`src/rtl/rot_seq_pkg.sv`:
```
// rot_seq_pkg: shared types and constants for the rotation sequencer
package rot_seq_pkg;
    localparam int DATA_W = 4;
    localparam int AMT_W = 2;
    localparam logic DIR_LEFT = 1'b1;
    localparam logic DIR_RIGHT = 1'b0;
    typedef enum logic [1:0] {IDLE, ROT, HOLD} state_t;
endpackage

```
`src/rtl/cyclic_rotator4.sv`:
```
// cyclic_rotator4: single-step 4-bit rotator (one position per use)
// Ports: en (1 = rotate, 0 = pass through), rot_dir (1 = left, 0 = right),
//        in_data (word in), out_data (word rotated by one position).
module cyclic_rotator4
    import rot_seq_pkg::*;
(
    input  logic              en,
    input  logic              rot_dir,
    input  logic [DATA_W-1:0] in_data,
    output logic [DATA_W-1:0] out_data
);
    always_comb
        out_data = !en ? in_data :
                   (rot_dir == DIR_LEFT) ? {in_data[2:0], in_data[3]} : {in_data[0], in_data[3:1]};
endmodule

```
`src/rtl/rotate_sequencer4.sv`:
```
// rotate_sequencer4: multi-cycle rotation sequencer driving cyclic_rotator4 one step per clock
// Ports: clk/rst (sync active-high); in_valid/in_ready/in_data/in_amt/in_dir request port;
//        out_valid/out_ready/out_data result port; busy; done_cnt (wrapping STAT_W counter).
// Build option: ROT_SEQ_SHORTPATH_EN executes amount 3 as one step the other way.
module rotate_sequencer4
    import rot_seq_pkg::*;
#(
    parameter int STAT_W = 8
) (
    input  logic              clk,
    input  logic              rst,
    input  logic              in_valid,
    output logic              in_ready,
    input  logic [DATA_W-1:0] in_data,
    input  logic [AMT_W-1:0]  in_amt,
    input  logic              in_dir,
    output logic              out_valid,
    input  logic              out_ready,
    output logic [DATA_W-1:0] out_data,
    output logic              busy,
    output logic [STAT_W-1:0] done_cnt
);
    state_t             state_q, state_d;
    logic [DATA_W-1:0]  data_q, data_d, rot_out;
    logic               dir_q, dir_d, dir_eff;
    logic [AMT_W-1:0]   rem_q, rem_d, n_eff;
    logic [STAT_W-1:0]  cnt_q, cnt_d;

    cyclic_rotator4 u_rot (
        .en       (state_q == ROT),
        .rot_dir  (dir_q),
        .in_data  (data_q),
        .out_data (rot_out)
    );

`ifdef ROT_SEQ_SHORTPATH_EN
    // Rotating 3 one way equals rotating 1 the other way.
    always_comb begin
        n_eff   = (in_amt == 2'd3) ? 2'd1 : in_amt;
        dir_eff = (in_amt == 2'd3) ? ~in_dir : in_dir;
    end
`else
    always_comb begin
        n_eff   = in_amt;
        dir_eff = in_dir;
    end
`endif

    always_comb begin
        in_ready  = (state_q == IDLE) && !rst;
        out_valid = (state_q == HOLD);
        busy      = (state_q != IDLE);
        out_data  = data_q;
        done_cnt  = cnt_q;
    end

    always_comb begin
        state_d = state_q;
        data_d  = data_q;
        dir_d   = dir_q;
        rem_d   = rem_q;
        cnt_d   = cnt_q;
        unique case (state_q)
            IDLE: if (in_valid && in_ready) begin
                data_d  = in_data;
                dir_d   = dir_eff;
                rem_d   = n_eff;
                state_d = (n_eff == '0) ? HOLD : ROT;
            end
            ROT: begin
                data_d  = rot_out;
                rem_d   = rem_q - 1'b1;
                state_d = (rem_q == 2'd1) ? HOLD : ROT;
            end
            HOLD: if (out_ready) begin
                state_d = IDLE;
                cnt_d   = cnt_q + 1'b1;
            end
            default: state_d = IDLE;
        endcase
    end

    always_ff @(posedge clk) begin
        if (rst) begin
            state_q <= IDLE;
            data_q  <= '0;
            dir_q   <= 1'b0;
            rem_q   <= '0;
            cnt_q   <= '0;
        end else begin
            state_q <= state_d;
            data_q  <= data_d;
            dir_q   <= dir_d;
            rem_q   <= rem_d;
            cnt_q   <= cnt_d;
        end
    end
endmodule

```
`config.mk`:
```
export PLATFORM = ihp-sg13g2
export DESIGN_NAME = rotate_sequencer4
export DESIGN_NICKNAME = d
export VERILOG_FILES = /design/src/rtl/rot_seq_pkg.sv /design/src/rtl/cyclic_rotator4.sv /design/src/rtl/rotate_sequencer4.sv
export SDC_FILE = /design/constraint.sdc
export NUM_CORES = 1
export LEC_CHECK = 0
export BUFFER_PORTS_ARGS = -buffer_cell sg13g2_buf_1
export CORE_AREA = 18 18 81 84
export DETAILED_ROUTE_END_ITERATION = 10
export DIE_AREA = 0 0 99 102
export HOLD_SLACK_MARGIN = 0.03
export PLACE_DENSITY = 0.66
export SETUP_SLACK_MARGIN = 0.4
export SYNTH_ARGS = -nofsm -noshare
export SYNTH_HDL_FRONTEND = slang
export SYNTH_SLANG_ARGS = --single-unit
export TNS_END_PERCENT = 50
```
`constraint.sdc`:
```
create_clock -name clk -period 1.2 [get_ports clk]
set_input_delay 0.06 -clock clk [delete_from_list [all_inputs] [get_ports clk]]
set_output_delay 0.06 -clock clk [all_outputs]
set_load 0.05 [all_outputs]
```
==> flow_summary.yaml, run 1 <==
status:
  outcome: "finished clean"
worst_setup_path:
  cp-startpoint: "state_q[1]"
  cp-endpoint: "done_cnt[4]"
  start_kind: "flop"
  r2r-end: "done_cnt[4]"
  cp-end-kind: "flop"
  critPathKind: "reg -> reg"
  path_max_fanout: 4
  worstPathArrival_ns: 0.94
  cp.required_ns: 1.27
  crit_chain: "nor2b_2 -> nand3_1 -> or3_1 -> a21oi_1"
  crit_slowest_cell: "dfrbpq_2"
  cpPeakStageDelay_ns: 0.21
  rr_worst_depth: 4
  r2r-start: "state_q[1]"
  ff2ff_setup_slack_ns: 0.33
sta:
  setup_ws_ns: 0.329
  drv_slew: 0
  tightest_slew_ns: 0.227
  clock_skew_ns: 0.00562
  drv_fanout: 0
  min_period_ns: 0.871
  hold_slack_ns: 0.0928
  hold_viol_final: 0
  fin_crit_sh_pct: 72.6
  rsz0062_at_grt: "yes"
  setup_viol: 0
  clock.fmax_ghz: 1.15
  finalSetupTns_ns: 0
  max_slew_margin_pct: 91.0
power_and_ir_drop:
  power_per_cell_area_mw_per_mm2: 552
  p_total_mw: 1.27
  ir_worst_vdd_uv: 4210
  leakage_nw: 117
job:
  drv_cap: 0
cts:
  clock_sinks: 17
  cts_buffers: 5
  clockBufferDepth: 2
  clk_pin_slew_ns: 0.06
  cts_tree: "done"
  h-tree-depth: 2
  worstSkewPairLatency_ns: 0.20
  clockRootBuffer: "buf_2"
floorplanning:
  die_area_mm2: 0.0101
  die_width_um: 99
  coreArea_mm2: 0.00401
  row_count: 17
  ios: 26
  die_h_um: 102
  initial_core_util_pct: 43.8
  n_tap_cell: 0
cells_and_area:
  regArea_um2: 844
  multi_input_area_um2: 838
  fill_cells: 227
  post-route-util_pct: 57.2
  syn_to_final_growth_pct: 30.7
  drive_gt1_share_pct: 17.5
  fin_area_mm2: 0.00230
  nets: 181
  diodes: 0
  instances_no_fill: 171
drt:
  wirelength_um: 3410
  viasPerCell: 5.07
  route.detailed.drc: 0
  wl_per_cell_um: 19.9
  drtPass1Iterations: 3
  drtIter0Drc: 47
  via_count: 867
  routed-wl-metal4_um: 19
  wl_metal3_um: 1380
  final_antenna_net_count: 0
  metal2Wirelength_um: 2010
yosys:
  synth_top_area_share_pct: 47.4
  ys.flop_type: "dfrbpq_1"
  syn-instance-count: 110
  synth-seq-cells: 17
  ys_warn_count: 1
  synth_xor_area_share_pct: 4.96
  synth_comb_area_leader: "simple AND/OR/NAND/NOR gates"
  synth_compound_area_share_pct: 12.0
  avgSynthCellArea_um2: 16.0
  synth.yosys.seq_area_share_pct: 47.4
  netlist_area_mm2: 0.00176
  synth_cell_type_count: 26
  synth.area.top_cells: "dfrbpq_1, o21ai_1, nor2_1, nand3b_1, a21oi_1"
  synth_top_cell_by_area: "dfrbpq_1"
  synthMuxAreaShare_pct: 2.07
  synth-simple-area-share_pct: 27.9
grt:
  grt_pass1_wl_um: 5720
  grt_pass1_vias: 914
  grt_antenna_before_repair: 0
  gr-total-overflow: 0
  grt_usage_pct: 5.35
  grt_start_max_net_pins: 9
place:
  gp_congestion: 0.488
  place_area_mm2: 0.00205
  dp_hpwl_um: 2490
  port_buffers: 25
  dp_slack_ns: 0.239
  dp_cells: 152
hold_path:
  min_path_type: "in -> reg"
## cells by family after synthesis
group / after synthesis
AND/OR/NAND/NOR: 50
other: 1
XOR/XNOR: 6
AO/OA/AOI/OAI: 23
flip-flops: 17
buffers and inverters: 11
multiplexers: 2
## Yosys cell counts (all sizes together), types with 2 or more instances
cell    count
a21oi       7
and2        2
buf         5
dfrbpq     17
inv         6
mux2        2
nand2       6
nand2b      5
nand3       6
nand3b      5
nand4       2
nor2       10
nor2b       5
nor3        3
nor4        2
o21ai      15
or3         2
xnor2       4
xor2        2
## metal layers
layer   up-vias  share of wire (%)  track usage (%)
Metal5        -                  0                0
Metal4        0               0.56                0
Metal3        4                 41             7.99
Metal2      372                 59             14.0
Metal1      491                  -                -
## repair_timing
action,in CTS,in global routing
gates cloned,0,0
hold buffers,1,0
setup buffers,9,1
hold endpoints to repair,1,0
gates resized for setup,15,4
setup endpoints to repair,18,19
pin swaps,3,0
## placed cells by master (no fill, tap or decap), types with 3 or more instances in the layout
cell and instances:
a21oi_1 7, xnor2_1 4, buf_2 9, dfrbpq_1 11, buf_1 31, nor2_1 8
buf_8 3, nand3b_1 5, nand3_1 6, inv_1 7, nand2b_1 5, dfrbpq_2 6
buf_4 3, o21ai_1 15, nand2_1 6, nor2b_1 4, tiehi 17
## worst max-delay path: cells and delay by family, from the launching register on
| family | cells | cell delay, ns |
|---|---|---|
| AO/OA/AOI/OAI | 1 | 0.06 |
| AND/OR/NAND/NOR | 3 | 0.49 |
| flip-flops | 1 | 0.21 |
## registers in the layout, summed over array words and instances, names as in the netlist
signal    cells
done_cnt      8
out_data      4
rem_q         2
state_q       2
dir_q         1
## worst min-delay path by stage
stage / to / from / depth (start not counted)
after CTS: dir_q / in_valid / 3
after global placement: dir_q / in_dir / 3
after floorplan: dir_q / in_dir / 2
after global routing: dir_q / rst / 2
after detailed placement: dir_q / in_dir / 3
final: dir_q / rst / 2
## where the power goes
group | internal (mW) | switching (mW) | total (mW)
clock network | 0.0904 | 0.141 | 0.231
logic | 0.0886 | 0.127 | 0.215
registers | 0.802 | 0.0178 | 0.820
total | 0.981 | 0.285 | 1.27
## layout make-up
class                           instances  share of cell area [%]
Sequential cell                        17                    36.8
Clock inverter                          3                   0.711
Inverter                                6                    1.58
Clock buffer                            5                    1.98
Timing Repair Buffer                   42                    17.1
Tie cell                               17                    5.38
Multi-Input combinational cell         81                    36.5
No activity file was read; power rests on OpenSTA's default activity.
==> run 2, diff against run 1 <==
- PLACE_DENSITY: 0.66 -> 0.69
- clock period: 1.2 -> 0.8 ns (I/O delays scaled with it)
==> run 2 against run 1 <==
Non-clock buffer count is 14 higher. Sequential share of layout area shrank 5.2 points. The flow now finishes with violations (setup timing). Clock power is 48% higher. Critical path type is now reg -> out. Highest routed layer unchanged.
==> flow_summary.yaml, run 2 (synthesized netlist as in run 1, its figures left out) <==
status:
  outcome: "finished, violations left"
  violations: "setup timing"
grt:
  grt_start_max_net_pins: 9
  grt_pass1_vias: 1001
  grt_pass1_wl_um: 6240
  gr-total-overflow: 0
  grt_usage_pct: 5.81
  grt_antenna_before_repair: 0
sta:
  max_slew_margin_pct: 90.9
  drv_slew: 0
  clock_skew_ns: 0.00822
  min_period_ns: 0.889
  hold_viol_final: 0
  fin_crit_sh_pct: 111
  clock.fmax_ghz: 1.12
  rsz0062_at_grt: "yes"
  hold_slack_ns: 0.0242
  drv_fanout: 0
  setup_viol: 15
  tightest_slew_ns: 0.227
  setup_ws_ns: -0.0891
floorplanning:
  die_area_mm2: 0.0101
  row_count: 17
  die_width_um: 99
  n_tap_cell: 0
  coreArea_mm2: 0.00401
  die_h_um: 102
  ios: 26
  initial_core_util_pct: 43.8
drt:
  via_count: 977
  viasPerCell: 5.28
  wirelength_um: 3770
  route.detailed.drc: 0
  drtPass1Iterations: 4
  final_antenna_net_count: 0
  wl_per_cell_um: 20.4
  drtIter0Drc: 74
cts:
  cts_tree: "done"
  clockRootBuffer: "buf_2"
  cts_buffers: 5
  clock_sinks: 17
  worstSkewPairLatency_ns: 0.20
  clockBufferDepth: 2
  clk_pin_slew_ns: 0.06
  h-tree-depth: 2
cells_and_area:
  nets: 195
  diodes: 0
  final_cell_mix: "buf_1, tiehi, o21ai_1"
  drive_gt1_share_pct: 27.0
  largest_reg_flops: 8
  fill_cells: 204
  multi_input_area_um2: 851
  layout_commonest_cell: "buf_1"
  post-route-util_pct: 67.0
  syn_to_final_growth_pct: 52.9
  regArea_um2: 847
worst_setup_path:
  start_kind: "flop"
  worstPathArrival_ns: 0.85
  cp-end-kind: "output pin"
  critPathKind: "reg -> out"
  cp.required_ns: 0.76
  path_max_fanout: 5
power_and_ir_drop:
  leakage_nw: 103
  ir_worst_vdd_uv: 4830
  power_per_cell_area_mw_per_mm2: 733
job:
  drv_cap: 0
hold_path:
  min_path_type: "in -> reg"
place:
  port_buffers: 25
  dp_hpwl_um: 2940
  gp_congestion: 0.473
## run 2: cell count changes in the layout (fill, tap and decap cells not counted), moves of 2 or more
cell | previous run | this run
buf_16 | 0 | 3
buf_2 | 9 | 13
buf_8 | 3 | 13
dfrbpq_1 | 11 | 9
dfrbpq_2 | 6 | 8
## run 2: cell type report
| class | instances | area share, % |
|---|---|---|
| Inverter | 6 | 1.49 |
| Clock inverter | 3 | 0.608 |
| Tie cell | 17 | 4.59 |
| Clock buffer | 5 | 1.69 |
| Multi-Input combinational cell | 81 | 31.7 |
| Sequential cell | 17 | 31.6 |
| Timing Repair Buffer | 56 | 28.4 |
## run 2: per-layer routing
| metal | GRT usage [%] | up-vias | wire length, µm |
|---|---|---|---|
| Metal1 | - | 524 | - |
| Metal2 | 16.2 | 424 | 2180 |
| Metal3 | 7.77 | 29 | 1460 |
| Metal4 | 0.188 | 0 | 131 |
| Metal5 | 0 | - | 0 |
## run 2: stage by stage
| step | instances | total power, mW | instance area (µm²) | setup slack, ns | setup TNS [ns] |
|---|---|---|---|---|---|
| 6_report | 185 | 1.97 | 2690 | -0.0891 | -0.555 |
| 3_3_place_gp | 173 | 1.57 | 2290 | -0.0376 | -0.200 |
| 4_1_cts | 184 | 1.96 | 2610 | -0.0959 | -0.517 |
| 3_5_place_dp | 173 | 1.58 | 2290 | -0.0561 | -0.402 |
| 5_1_grt | 185 | 2.06 | 2690 | -0.167 | -1.73 |
| 2_1_floorplan | 126 | 1.45 | 1890 | -0.179 | -0.778 |
## run 2: critical path, stage by stage, from the launching register on
cell and delay [ns]:
dfrbpq_2 0.21, buf_8 0.08, nor2_2 0.09, inv_4 0.04, buf_1 0.07, nor2_2 0.06, buf_8 0.10
## run 2: worst paths after layout
path | startpoint | end | slack (ns) | cells after the start
hold reg to reg | out_data[2] | out_data[2] | 0.34 | 2
setup reg to reg | state_q[0] | done_cnt[4] | -0.07 | 5
hold / removal | in_dir | dir_q | 0.02 | 3
setup / recovery | state_q[0] | in_ready | -0.09 | 6
## run 2: power breakdown
| group | switching (mW) | internal [mW] |
|---|---|---|
| sequential | 0.0300 | 1.21 |
| clock | 0.207 | 0.135 |
| combinational | 0.205 | 0.184 |
| total | 0.443 | 1.52 |
## run 2: timing repair
action / CTS / global route
gates resized for setup: 39 / 8
cloned: 0 / 0
setup buffers: 3 / 1
setup endpoints to repair: 32 / 32
pin swaps: 8 / 6
hold endpoints to repair: 1 / 1
==> run 3, diff against run 2 <==
- CORE_AREA: 18 18 81 84 -> default
- CORE_UTILIZATION: default -> 35
- DIE_AREA: 0 0 99 102 -> default
- PLACE_DENSITY: 0.69 -> 0.55
==> run 3 against run 2 <==
The run still ends with setup timing unresolved. Count of clock-buffer cells in the layout stayed put. Cell count increased by 3.8%. Die area rose by 11%. Critical path depth is the same. Core utilization shrank 8.7 points. Register-to-register slack lost 0.02 ns. Fmax rose by 0.37%. Largest cell class unchanged.
==> flow_summary.yaml, run 3 (synthesized netlist as in run 1, its figures left out) <==
hold_path:
  hp-start: "in_dir"
  hold_depth: 3
  min_to: "dir_q"
  min_path_type: "in -> reg"
cts:
  clk_pin_slew_ns: 0.04
  clockRootBuffer: "buf_4"
  clock_sinks: 17
  worstSkewPairLatency_ns: 0.19
  cts_tree: "done"
  h-tree-depth: 2
  clockBufferDepth: 2
  cts_buffers: 5
drt:
  via_count: 987
  metal2Wirelength_um: 2020
  wl_per_cell_um: 19.4
  wl_metal3_um: 1620
  routed-wl-metal4_um: 76
  drtIter0Drc: 43
  final_antenna_net_count: 0
  viasPerCell: 5.14
  route.detailed.drc: 0
  top_layer_used: "Metal4"
  wirelength_um: 3720
  drtPass1Iterations: 4
worst_setup_path:
  worstPathArrival_ns: 0.95
  cp.required_ns: 0.87
  start_kind: "flop"
  r2r-start: "state_q[0]"
  cpMostUsedCell: "o21ai_1"
  ff2ff_setup_slack_ns: -0.09
  crit_chain: "buf_8 -> buf_1 -> o21ai_1 -> buf_2 -> nand3b_1 -> o21ai_1"
  cp-end-kind: "flop"
  crit_slowest_cell: "dfrbpq_2"
  cpPeakStageDelay_ns: 0.21
  path_max_fanout: 4
  cp-startpoint: "state_q[0]"
  critPathKind: "reg -> reg"
  r2r-end: "out_data[2]"
  rr_worst_depth: 6
cells_and_area:
  layout_commonest_cell: "buf_1"
  final_cell_mix: "buf_1, tiehi, o21ai_1"
  nets: 202
  largest_reg_flops: 8
  diodes: 0
  syn_to_final_growth_pct: 59.2
  drive_gt1_share_pct: 28.1
  fill_cells: 269
floorplanning:
  n_tap_cell: 0
  row_count: 18
  initial_core_util_pct: 36.6
  ios: 26
  die_width_um: 106
  coreArea_mm2: 0.00480
  die_area_mm2: 0.0112
  die_h_um: 106
sta:
  max_slew_margin_pct: 91.1
  setup_ws_ns: -0.0858
  rsz0062_at_grt: "yes"
  fin_crit_sh_pct: 111
  clock.fmax_ghz: 1.13
  drv_slew: 0
  setup_viol: 17
  hold_viol_final: 0
  finalSetupTns_ns: -0.850
  drv_fanout: 0
  min_period_ns: 0.886
  clock_skew_ns: 0.00136
  tightest_slew_ns: 0.223
grt:
  grt_antenna_before_repair: 0
  gr-total-overflow: 0
  grt_usage_pct: 4.99
  grt_pass1_vias: 1000
  grt_pass1_wl_um: 5940
  grt_start_max_net_pins: 9
power_and_ir_drop:
  pwr-share-clk_pct: 21.9
  swShare_pct: 21.7
  seqPwrFrac_pct: 58.1
  leakage_nw: 148
  p_total_mw: 2.14
  power_switching_mw: 0.463
  power_per_cell_area_mw_per_mm2: 764
  p_int_mw: 1.67
  combPwrFrac_pct: 20.0
  ir_worst_vdd_uv: 11000
place:
  port_buffers: 25
  dp_hpwl_um: 2790
  gp_congestion: 0.503
status:
  outcome: "finished, violations left"
  violations: "setup timing"
job:
  drv_cap: 0
[run 3: layout make-up]
type	instances	area (µm²)	share of cell area, %
tie	17	123	4.41
clock inverter	3	16.3	0.584
clock buffer	5	72.6	2.60
timing repair buffer	63	842	30.1
multi-input combinational	81	853	30.5
inverter	6	41.7	1.49
sequential	17	847	30.3
[run 3: how the worst max path moves through the flow]
stage | cells past startpoint | end
6_report | 6 | out_data[2]
3_5_place_dp | 5 | done_cnt[4]
2_1_floorplan | 4 | done_cnt[4]
4_1_cts | 6 | in_ready
3_3_place_gp | 5 | done_cnt[4]
5_1_grt | 8 | dir_q
[run 3: critical path, delay by kind of cell, from the launching register on]
kind                   cells  cell delay [ns]
flip-flops                 1             0.21
AND/OR/NAND/NOR            1             0.09
buffers and inverters      3             0.29
AO/OA/AOI/OAI              2             0.18
[run 3: power by group through the flow]
stage / combinational (mW) / clock, mW / sequential [mW]
final: 0.428 / 0.467 / 1.24
after global routing: 0.463 / 0.530 / 1.25
after CTS: 0.377 / 0.487 / 1.24
after detailed placement: 0.322 / 0 / 1.25
after global placement: 0.317 / 0 / 1.25
after floorplan: 0.170 / 0 / 1.28
[run 3: metal layers]
metal / GRT usage (%) / up-vias
Metal2: 12.9 / 433
Metal1: - / 539
Metal5: 0 / -
Metal4: 0.0438 / 0
Metal3: 7.65 / 15
[run 3: metrics by stage]
step	cell area, µm²	instances	hold WS, ns	utilization, %	setup slack (ns)
after floorplan	1890	126	0.149	-	-0.179
after global placement	2270	171	0.215	47.2	-0.0260
after detailed placement	2270	171	0.219	47.2	-0.0540
after CTS	2670	186	0.0158	55.5	-0.101
after global routing	2800	192	0.0261	58.2	-0.163
final	2800	192	0.0269	58.2	-0.0858
[run 3: what timing repair did]
action	in CTS	in global routing
endpoints found under the setup margin	32	32
endpoints found under the hold margin	1	1
setup buffers	7	6
resized for setup	42	10
pin swaps	14	16
